--- config.mk ---
export PLATFORM = asap7
export DESIGN_NAME = perf_mon
export DESIGN_NICKNAME = d
export VERILOG_FILES = /design/src/rtl/perf_mon_pkg.sv /design/src/rtl/perf_mon_sat_counter.sv /design/src/rtl/perf_mon.sv
export SDC_FILE = /design/constraint.sdc
export NUM_CORES = 1
export LEC_CHECK = 0
export ABC_CLOCK_PERIOD_IN_PS = 380
export BUFFER_PORTS_ARGS = -buffer_cell BUFx3_ASAP7_75t_R
export CAP_MARGIN = 10
export CORE_MARGIN = 0.75
export CORE_UTILIZATION = 45
export CORNER = TC
export DETAILED_ROUTE_END_ITERATION = 12
export HOLD_SLACK_MARGIN = 8.0
export PLACE_DENSITY_LB_ADDON = 0.12
export SYNTH_ARGS = -nofsm -noshare
export SYNTH_HDL_FRONTEND = slang
export SYNTH_SLANG_ARGS = --single-unit
--- constraint.sdc ---
# times in ps, capacitances in fF
create_clock -name i_clk -period 380 [get_ports i_clk]
set_input_delay 57 -clock i_clk [delete_from_list [all_inputs] [get_ports i_clk]]
set_output_delay 57 -clock i_clk [all_outputs]
set_load 3 [all_outputs]
--- src/rtl/perf_mon_pkg.sv ---
`default_nettype none
// ============================================================================
// Module   : perf_mon_pkg
// Brief    : Shared types and constants for the performance / end-of-program
//            monitor.
// Revision : 1.0 - initial release
// ============================================================================
package perf_mon_pkg;

  // Monitor state; encoding is visible on o_state.
  typedef enum logic [1:0] {
    IDLE  = 2'd0,
    RUN   = 2'd1,
    DRAIN = 2'd2,
    DONE  = 2'd3
  } perf_state_e;

  // jal x0,0 : the self-loop the test programs park on when finished.
  localparam logic [31:0] HALT_JAL = 32'h0000_006f;

endpackage : perf_mon_pkg
`default_nettype wire

--- src/rtl/perf_mon_sat_counter.sv ---
`default_nettype none
// ============================================================================
// Module   : sat_counter
// Brief    : Up-counter that sticks at all-ones instead of wrapping; clr has
//            priority over inc.
// Revision : 1.0 - initial release
// ============================================================================
module sat_counter #(
  parameter int W = 32
) (
  input  logic         i_clk,
  input  logic         i_rstn,
  input  logic         inc,
  input  logic         clr,
  output logic [W-1:0] q
);

  localparam logic [W-1:0] c_MAX = '1;

  logic [W-1:0] r_q;

  // Count register: clear first, then increment unless already saturated.
  always_ff @(posedge i_clk or negedge i_rstn) begin
    if (!i_rstn) begin
      r_q <= '0;
    end else if (clr) begin
      r_q <= '0;
    end else if (inc && (r_q != c_MAX)) begin
      r_q <= r_q + 1'b1;
    end
  end

  assign q = r_q;

endmodule : sat_counter
`default_nettype wire

--- src/rtl/perf_mon.sv ---
`default_nettype none
// ============================================================================
// Module   : perf_mon
// Brief    : Cycle / retire / bubble / event counters for the RV32I core with
//            halt detection, a pipeline-drain delay and a final freeze.
// Revision : 1.0 - initial release
// ============================================================================
module perf_mon
  import perf_mon_pkg::*;
#(
  parameter int          CNT_W        = 32,
  parameter int          NUM_EVT      = 4,
  parameter logic [31:0] HALT_INSN    = HALT_JAL,
  parameter int          DRAIN_CYCLES = 4
) (
  input  logic                     i_clk,
  input  logic                     i_rstn,
  input  logic                     i_en,
  input  logic                     i_clr,
  input  logic                     i_insn_vld,
  input  logic [31:0]              i_if_instr,
  input  logic [NUM_EVT-1:0]       i_evt,
  output logic [CNT_W-1:0]         o_cycle_cnt,
  output logic [CNT_W-1:0]         o_retire_cnt,
  output logic [CNT_W-1:0]         o_nop_cnt,
  output logic [NUM_EVT*CNT_W-1:0] o_evt_cnt,
  output logic [1:0]               o_state,
  output logic                     o_done
);

  // Drain counter holds DRAIN_CYCLES-1 down to 0; keep at least one bit so
  // the DRAIN_CYCLES=0/1 builds still elaborate.
  localparam int              c_DRAIN_W    = (DRAIN_CYCLES > 1) ? $clog2(DRAIN_CYCLES) : 1;
  localparam bit              c_HAS_DRAIN  = (DRAIN_CYCLES > 0);
  localparam int              c_DRAIN_INIT = (DRAIN_CYCLES > 0) ? (DRAIN_CYCLES - 1) : 0;
  localparam logic [c_DRAIN_W-1:0] c_DRAIN_LOAD = c_DRAIN_W'(c_DRAIN_INIT);

  perf_state_e          r_state;
  perf_state_e          w_state_nxt;
  logic [c_DRAIN_W-1:0] r_drain_cnt;
  logic [c_DRAIN_W-1:0] w_drain_nxt;
  logic                 r_done;
  logic                 w_halt;
  logic                 w_count;

  assign w_halt  = (i_if_instr == HALT_INSN);
  // Counting happens only while the program runs or drains, gated by i_en.
  assign w_count = i_en && ((r_state == RUN) || (r_state == DRAIN));

  // State, drain counter and done flag registers.
  always_ff @(posedge i_clk or negedge i_rstn) begin
    if (!i_rstn) begin
      r_state     <= IDLE;
      r_drain_cnt <= '0;
      r_done      <= 1'b0;
    end else begin
      r_state     <= w_state_nxt;
      r_drain_cnt <= w_drain_nxt;
      r_done      <= (w_state_nxt == DONE);
    end
  end

  // Next-state logic; clear overrides everything, including drain expiry.
  always_comb begin
    w_state_nxt = r_state;
    w_drain_nxt = r_drain_cnt;
    if (i_clr) begin
      w_state_nxt = IDLE;
      w_drain_nxt = '0;
    end else begin
      case (r_state)
        IDLE: begin
          if (i_en) w_state_nxt = RUN;
        end
        RUN: begin
          if (i_en && w_halt) begin
            if (c_HAS_DRAIN) begin
              w_state_nxt = DRAIN;
              w_drain_nxt = c_DRAIN_LOAD;
            end else begin
              w_state_nxt = DONE;
            end
          end
        end
        DRAIN: begin
          // Drain time is wall-clock: it runs down even while i_en is low.
          if (r_drain_cnt == '0) w_state_nxt = DONE;
          else                   w_drain_nxt = r_drain_cnt - 1'b1;
        end
        DONE: begin
          w_state_nxt = DONE;
        end
        default: begin
          w_state_nxt = IDLE;
        end
      endcase
    end
  end

  sat_counter #(.W(CNT_W)) u_cycle_cnt (
    .i_clk  (i_clk),
    .i_rstn (i_rstn),
    .inc    (w_count),
    .clr    (i_clr),
    .q      (o_cycle_cnt)
  );

  sat_counter #(.W(CNT_W)) u_retire_cnt (
    .i_clk  (i_clk),
    .i_rstn (i_rstn),
    .inc    (w_count && i_insn_vld),
    .clr    (i_clr),
    .q      (o_retire_cnt)
  );

  sat_counter #(.W(CNT_W)) u_nop_cnt (
    .i_clk  (i_clk),
    .i_rstn (i_rstn),
    .inc    (w_count && !i_insn_vld),
    .clr    (i_clr),
    .q      (o_nop_cnt)
  );

  for (genvar k = 0; k < NUM_EVT; k++) begin : g_evt
    sat_counter #(.W(CNT_W)) u_evt_cnt (
      .i_clk  (i_clk),
      .i_rstn (i_rstn),
      .inc    (w_count && i_evt[k]),
      .clr    (i_clr),
      .q      (o_evt_cnt[k*CNT_W +: CNT_W])
    );
  end

  assign o_state = r_state;
  assign o_done  = r_done;

endmodule : perf_mon
`default_nettype wire
**Yosys cells after proc, flatten, opt, wreduce, memory -nomap -nowiden**

Index checks and enable logic that the tools add are counted.

- Eq/ne operators: 14
- Reduce and logical (&&, ||, !) cells: 28
- Add/sub/neg operators: 8
- Mux-type cells: 23

Operator list:

| kind | number |
|---|---|
| 2-to-1 mux 32 bit | 14 |
| adder 32 x 1 -> 32 bit, second input constant | 7 |
| inequality test 32 bit, second input constant | 7 |
| == test 32 x 7 -> 1 bit, second input constant | 1 |
| logical AND 1 bit | 15 |
| 2-to-1 mux 2 bit | 7 |
| nonzero test 2 bit | 7 |
| case mux 2 bit (4 select lines) | 1 |
| == test 2 bit, second input constant | 3 |
| zero test 2 bit | 2 |
| case mux 2 bit (2 select lines) | 1 |
| inequality test 3 x 2 -> 1 bit, second input constant | 1 |
| inequality test 3 bit, second input constant | 1 |
| AND reduction 3 bit | 1 |
| nonzero test 3 bit | 1 |
| == test 2 x 1 -> 1 bit, second input constant | 1 |
| subtractor 2 x 1 -> 2 bit, second input constant | 1 |
| zero test 1 bit | 1 |
| logical OR 1 bit | 1 |

- Output and inout port bits: 227
- Flip-flop bits (word level): 229
- Word-level logic and storage cells: 83

**Depth between registers and ports, before layout**

Gate-level depths: netlist of run 1.

- Word-level depth: 7
- Gate-level depth with buffers: 9

**By module**

A second synthesis of run 1 with hierarchy kept.

- Cells, all modules: 1572
- Area total of the unflattened synthesis: 214.413 um^2

By module, submodules not included:

| module | cells an instance | area an instance (um^2) | sequential area each (um^2) | instances |
|---|---|---|---|---|
| sat_counter | 218 | 29.816 | 12.131 | 7 |
| perf_mon | 46 | 5.701 | 1.895 | 1 |

**Least setup slack after synthesis of run 1**

No wires, ideal clock.

- Kind: register to register
- Start point: register g_evt[3].u_evt_cnt.r_q[0]
- End point: register g_evt[3].u_evt_cnt.r_q[20]
- Clock period less this slack: 378.3 ps
- Data arrival time: 358.4 ps
- Slack: 1.7 ps
- Required time: 360.1 ps
- Stages on the path, launching flop included: 10
- Cell sequence: DFFASRHQNx1 -> BUFx6f -> OR5x2 -> OR5x1 -> BUFx6f -> OR4x1 -> BUFx6f -> OR4x1 -> OAI21x1 -> AND3x2

- Cells in the longest elaborated chain, start to end: 3
- Elaborated cells on any way between the ends: 6

RTL lines:

| what | RTL line | RTL |
|---|---|---|
| start, declared | perf_mon_sat_counter.sv:20 | `logic [W-1:0] r_q;` |
| start signal, assigned | perf_mon_sat_counter.sv:29 | `r_q <= r_q + 1'b1;` |
| adder 32 x 1 -> 32 bit or inequality test 32 bit (tied branches) | perf_mon_sat_counter.sv:29, perf_mon_sat_counter.sv:28 |  |
| 2-to-1 mux 32 bit or logical AND 1 bit (tied branches) | perf_mon_sat_counter.sv:28 | `end else if (inc && (r_q != c_MAX)) begin` |
| 2-to-1 mux 32 bit or nonzero test 2 bit (tied branches) | n/a |  |

Parallel ways exist; a longest one is shown, timed or not. The select of a mux whose other input is x is not followed.
A chain may end at the register's enable or synchronous reset.

**Worst setup path in the final report of run 1**

- Start point: register g_evt[2].u_evt_cnt.r_q[1]
- End point: register g_evt[2].u_evt_cnt.r_q[27]

- Cells in the longest elaborated chain, start to end: 3
- Elaborated cells on any way between the ends: 6

RTL lines:

| what | RTL line |
|---|---|
| start, declared | perf_mon_sat_counter.sv:20 |
| start signal, assigned | perf_mon_sat_counter.sv:29 |
| adder 32 x 1 -> 32 bit or inequality test 32 bit (tied branches) | perf_mon_sat_counter.sv:29, perf_mon_sat_counter.sv:28 |
| 2-to-1 mux 32 bit or logical AND 1 bit (tied branches) | perf_mon_sat_counter.sv:28 |
| 2-to-1 mux 32 bit or nonzero test 2 bit (tied branches) | n/a |

Parallel ways exist; a longest one is shown, timed or not. The select of a mux whose other input is x is not followed.

==> impl_results.md, run 1 <==
* Run status: completed
* Internal power at around 800 uW
* Final period utilization at a little over nine tenths
* CP peak stage delay at 66 ps
* Sink Count at 229
* Post-synth top area share at 45.9%
* Pwr Total at 1130 uW
* Clock root buffer: BUFx4
* Cells after Synth at 1349
* Power Density at 4680 nW/um2
* Reg2reg path depth at 6
* RSZ-0062 raised after global routing: false
* Post-synthesis cell area at 189 um2
* Critical Path RT at around 460 ps
* Worst path arrival time at between 400 and 500 ps
* Worst setup EP type: register
* Clock buffer depth at 3
* MaxCap Viol Count at 0
* ANT cells at 0
* Top cells by count, synth: INVx1, DFFASRHQNx1, OR3x1, OR4x1, AND3x1
* Critical Path, Cell by Cell: OR5x1 > OR4x1 > OR3x1 > OR5x1 > OR4x1 > AOI211x1
* Async S/R FF share, synth at 100%
* Routed len/inst at 2.06 um
* Critical-path top delay cell: DFFASRHQNx1
* Buf+Inv Stages, Crit Path at 0
* WS Path Type: register to register
* CTS buffer count at 30
* Synth warn at 1
* M4 routed WL at ~480 um
* DRC Markers at 0
* FP Rows at 75
* Die Footprint at 484 um2
* Overall via count from detail_route at 15000
* Tightest Pin Transition at 166 ps
* DR vias/cell at 7.13
* Clock share of power at 57.8%
* Max Clk Rate at ~2700 MHz
* Post-Place Worst Slack at ~14 ps
* Reg-to-Reg End: g_evt[2].u_evt_cnt.q[27]
* Post-CTS setup buffer count at 0
* Post-route minimum period at 370 ps
* First drt pass iteration count at 4
* HP Class: input pin to asynchronous set/reset pin
* I/O pin cnt at 268
* Register area share after synthesis at 45.9%
* Cell with the most instances after synthesis: INVx1
* Psw at 327 uW
* Max_slew headroom at 48.3%
* Reg-to-reg slack, setup at 10 ps
* TNS Setup at 0 ps
* WL M2 at 1650 um
* Finished Layout Cells at 2108
* Ys flop type: DFFASRHQNx1
* Slew Limit Fails at 0
* Worst skew pair latency at between 100 and 150 ps
* CP max FO at 8
* CP delay by family, top: simple AND/OR/NAND/NOR gates
* Clk pin slew, worst setup/hold paths at 16 ps
* FF+latch count, synth at 229
* Nets at 1979
* Share of layout cells above drive strength 1 at 34.8%
* Die X at 22.0 um
* Largest net degree at the start of global routing at 57
* Comb pwr share at 7.9%
* CTS tree: done
* Syn_area_per_cell at 0.140 um2
* Antenna viol nets, final at 0
* Grt ovf at 0
* Initial Utilization at a little under half
* Area Growth Syn to Fin at 27.6%
* Final-report hold violation count at 0
* Cell Count Post-Placement at ~2000
* Fin worst setup slack at 10.0 ps
* GPL Wtd Cong at 0.563
* DR iter-0 viols at 316
* Maximum vdd drop at around 2700 uV
* Synth area leader: DFFASRHQNx1
* GRT Total Usage at between 10 and 15%
* Vias in the first global route at 13800
* Detailed-route wire length at 4350 um
* Routed wl M3 at about 2100 um
* Critical Path Source Type: register
* Core Region at 414 um2
* Synth top area cells: DFFASRHQNx1, INVx1, OR4x1, OAI21x1, OR3x1
* Worst clock skew at 7.24 ps
* Switching part of the total at 28.9%
* First-pass GRT wire length at 6950 um
* # port buffers at 267
* Die Ht at 22.0 um
* Final setup fails at 0
* Critical R2R Launch: g_evt[2].u_evt_cnt.q[1]
* Htree depth at 1
* Synth unique cells at 37
* Flop pwr share at 34.4%
* Leak Pwr at 0.215 uW
* Final HPWL DP at 3240 um
-- stage by stage --
step           utilization [%]  hold slack [ps]  area, um2
2_1_floorplan                -             35.8        199
3_3_place_gp              56.1             59.6        232
3_5_place_dp              56.1             59.5        232
4_1_cts                   58.2             8.37        241
5_1_grt                   58.3             8.26        241
6_report                  58.3             13.3        241
-- logic make-up (layout without fill, tap and decap cells) --
logic type                Yosys count  after routing  share of synthesized area [%]
AOI/OAI and AO/OA                 246            246                           15.3
xor gates and xnor gates           53             53                           4.51
buffers and inverters             305            686                           8.21
DFF                               229            229                           45.9
other                               1            229                         0.0231
and+or+nand+nor                   515            515                           26.1
-- worst max-delay path by stage --
stage / from / to / slack, ps / cells past startpoint
4_1_cts: g_evt[3].u_evt_cnt.q[3] / g_evt[3].u_evt_cnt.q[30] / 10 / 7
6_report: g_evt[2].u_evt_cnt.q[1] / g_evt[2].u_evt_cnt.q[27] / 10 / 6
5_1_grt: g_evt[2].u_evt_cnt.q[1] / g_evt[2].u_evt_cnt.q[27] / 0.5 / 6
3_5_place_dp: g_evt[3].u_evt_cnt.q[3] / g_evt[3].u_evt_cnt.q[30] / 14 / 7
2_1_floorplan: g_evt[3].u_evt_cnt.q[0] / g_evt[3].u_evt_cnt.q[20] / 2 / 9
3_3_place_gp: g_evt[3].u_evt_cnt.q[4] / g_evt[3].u_evt_cnt.q[30] / 19 / 7
-- state kept, by name, summed over array words and instances, names as in the netlist --
register           count
g_evt.u_evt_cnt.q    128
o_done                 1
o_state                2
r_drain_cnt            2
u_cycle_cnt.q         32
u_nop_cnt.q           32
u_retire_cnt.q        32
-- final cells by class --
| type | count | area (um2) |
|---|---|---|
| fillers | 2271 | 173 |
| flip-flops and latches | 229 | 86.8 |
| tie cells | 229 | 10.0 |
| repair buffers | 392 | 34.8 |
| clock buffers | 51 | 7.90 |
| inverters | 242 | 10.6 |
| multi-input cells | 814 | 86.8 |
| well taps | 150 | 4.37 |
| clock inverters | 1 | 0.102 |
-- layout by cell type, fill, tap and decap left out, types with 3 or more instances in the layout --
cell,n
OA21x2,24
DFFASRHQNx1,229
BUFx4,3
XNOR2x2,50
AND3x1,86
AND4x1,7
OAI21x1,78
OA211x2,46
BUFx2,20
NOR2x1,25
AO21x1,44
AOI211x1,20
BUFx6f,8
INVx1,241
TIEHIx1,229
OR4x2,3
BUFx10,5
OR4x1,90
AND2x2,55
BUFx3,371
OR5x2,3
NAND2x1,37
NOR3x1,17
AOI21x1,28
OR2x2,47
OR3x1,101
BUFx8,36
OR5x1,36
AND5x1,3
-- what timing repair did --
action | 4_1_cts | 5_1_grt
setup endpoints to repair | 0 | 1
hold buffers | 11 | 1
endpoints found under the hold margin | 115 | 2
-- layer usage --
metal  track usage, %  vias up  share of wire, %
M6                  0        0                 0
M1                  -     5559                 -
M4               3.34      173                11
M2               25.9     8339                38
M3               21.4      949                48
M5               2.20        0               2.9
M7                  0        -                 0
-- worst reg2reg max path, delay by kind of cell (launching register included) --
| family | cells | stage delay, ps |
|---|---|---|
| AND/OR/NAND/NOR | 5 | 263 |
| flip-flops | 1 | 66 |
| AO/OA/AOI/OAI | 1 | 16 |
-- power groups by stage --
stage / Combinational [uW] / Clock [uW] / Sequential (uW)
2_1_floorplan: 50.9 / 0 / 398
3_3_place_gp: 86.6 / 0 / 398
3_5_place_dp: 86.9 / 0 / 398
4_1_cts: 89.2 / 660 / 388
5_1_grt: 95.6 / 688 / 387
6_report: 89.1 / 652 / 388
Power figures use the tool's default switching activity.
==> inputs of run 2 (changes only) <==
--- a/config.mk
+++ b/config.mk
@@ -6,12 +6,12 @@
 export NUM_CORES = 1
 export LEC_CHECK = 0
 export ABC_CLOCK_PERIOD_IN_PS = 380
-export BUFFER_PORTS_ARGS = -buffer_cell BUFx3_ASAP7_75t_R
 export CAP_MARGIN = 10
 export CORE_MARGIN = 0.75
 export CORE_UTILIZATION = 45
 export CORNER = TC
 export DETAILED_ROUTE_END_ITERATION = 12
+export DONT_BUFFER_PORTS = 1
 export HOLD_SLACK_MARGIN = 8.0
 export PLACE_DENSITY_LB_ADDON = 0.12
 export SYNTH_ARGS = -nofsm -noshare
==> run 2 against run 1 <==
Sequential power about the same; critical path depth up 1; clock skew up 1.8 ps; register-to-register slack about the same; highest routed layer unchanged.
==> impl_results.md, run 2 (same netlist as run 1, synthesis figures left out) <==
* Overall via count from detail_route at 13800
* TNS Setup at 0 ps
* Cell Count Post-Placement at 1775
* First drt pass iteration count at 4
* CTS tree: done
* Grt ovf at 0
* CP max FO at 7
* Post-Place Worst Slack at 15.1 ps
* Max Clk Rate at 2700 MHz
* WS Path Type: register to register
* Final setup fails at 0
* HP Class: input pin to register
* Largest register FFs at 128
* M4 Resource Use GR at 4.00%
* MaxCap Viol Count at 0
* Run status: completed
* Fin util at 52.9%
* Power Density at just over 5000 nW/um2
* Clock root buffer: BUFx4
* Critical Path RT at 466 ps
* Worst path arrival time at 457 ps
* Max_slew headroom at a little under three fifths
* RSZ-0062 raised after global routing: false
* Leak Pwr at 0.168 uW
* Sink Count at 229
* Critical R2R Launch: u_nop_cnt.q[4]
* GR Util M3 at around a fifth
* Nets at 1719
* CTS buffer count at 30
* Reg-to-reg slack, setup at around 9.5 ps
* GRT Total Usage at a little over a tenth
* Worst clock skew at 9.00 ps
* Vias in the first global route at 12700
* Final-report hold violation count at 0
* Initial Utilization at ~46%
* Hold EP: g_evt[2].u_evt_cnt.q[30]
* Share of layout cells above drive strength 1 at 25.0%
* Clk pin slew, worst setup/hold paths at 16 ps
* Final period utilization at 97.5%
* Reg2reg path depth at 7
* HP Start: i_evt[2]
* Post-route cell area at about 220 um2
* Die Ht at 22.0 um
* Clock buffer depth at 3
* DRC Markers at 0
* Post-placement cell area at 209 um2
* Worst setup EP type: register
* Critical Path Source Type: register
* Largest net degree at the start of global routing at 230
* Area Growth Syn to Fin at 15.8%
* Die X at 22.0 um
* Tightest Pin Transition at 143 ps
* Die Footprint at slightly below 500 um2
* Commonest non-fill, non-tap cells in the layout: INVx1, DFFASRHQNx1, TIEHIx1
* GPL Wtd Cong at 0.585
* DR iter-0 viols at 296
* Finished Layout Cells at about 1900
* First-pass GRT wire length at 6760 um
* M2 global-route usage at 25.4%
* Worst skew pair latency at ~100 ps
* DR vias/cell at 7.48
* Antenna viol nets, final at 0
* Htree depth at 1
* Hold Path Depth at 3
* GRT Max-Usage Layer: M2
* Maximum vdd drop at 2310 uV
* # port buffers at 0
* Most common cell after layout, fill and taps aside: INVx1
* ANT cells at 0
* Post-route minimum period at 371 ps
* Routed len/inst at 2.33 um
* Reg-to-Reg End: u_nop_cnt.q[31]
* FP Rows at 75
* Fin worst setup slack at 9.49 ps
* I/O pin cnt at between 200 and 300
* Detailed-route wire length at 4320 um
* Core Region at roughly 410 um2
* Final HPWL DP at 3070 um
* Slew Limit Fails at 0
[run 2: changes by cell type in the layout (fill, tap and decap cells not counted), sizes merged]
cell | previous run | this run
BUF | 443 | 184
INV | 243 | 244
[run 2: per-layer routing]
| layer | up-vias | share of wire (%) | wire length [um] |
|---|---|---|---|
| M6 | 0 | 0 | 0 |
| M5 | 0 | 3.4 | 145 |
| M1 | 5040 | - | - |
| M7 | - | 0 | 0 |
| M3 | 806 | 47 | 2020 |
| M2 | 7822 | 39 | 1670 |
| M4 | 173 | 11 | 480 |
[run 2: worst max path at each step]
stage | end | cells after the start | slack, ps | from
final | u_nop_cnt.q[31] | 7 | 9 | u_nop_cnt.q[4]
after global routing | g_evt[3].u_evt_cnt.q[30] | 7 | 0.3 | g_evt[3].u_evt_cnt.q[4]
after CTS | u_nop_cnt.q[31] | 7 | 8 | u_nop_cnt.q[4]
after detailed placement | g_evt[3].u_evt_cnt.q[20] | 6 | 15 | g_evt[3].u_evt_cnt.q[4]
after global placement | g_evt[3].u_evt_cnt.q[30] | 7 | 18 | g_evt[3].u_evt_cnt.q[4]
after floorplan | g_evt[3].u_evt_cnt.q[20] | 9 | 2 | g_evt[3].u_evt_cnt.q[0]
[run 2: what timing repair did]
item | 4_1_cts | 5_1_grt
endpoints found under the setup margin | 0 | 2
hold buffers | 15 | 4
setup buffers | 0 | 0
endpoints found under the hold margin | 270 | 65
[run 2: final cells by class]
class	count	area, um2
Tie cell	229	10.0
Sequential cell	229	86.8
Tap cell	150	4.37
Fill cell	2261	195
Clock buffer	52	7.74
Timing Repair Buffer	132	12.5
Clock inverter	2	0.146
Multi-Input combinational cell	814	86.8
Inverter	242	10.6
[run 2: metrics by stage]
step / hold slack (ps) / total power [uW]
2_1_floorplan: 35.8 / 449
3_3_place_gp: 41.1 / 452
3_5_place_dp: 40.8 / 452
4_1_cts: 10.4 / 1110
5_1_grt: 8.66 / 1150
6_report: 16.8 / 1110
[run 2: where the power goes]
part / internal (uW) / switching (uW)
combinational: 17.0 / 61.6
clock: 379 / 263
sequential: 387 / 1.04
[run 2: critical path, cell delays in order, from the launching register on]
cell and delay, ps:
DFFASRHQNx1 65, OR4x1 50, OR3x2 49, OR4x1 54, OR4x1 50, OR5x1 54, OAI21x1 10, BUFx2 21
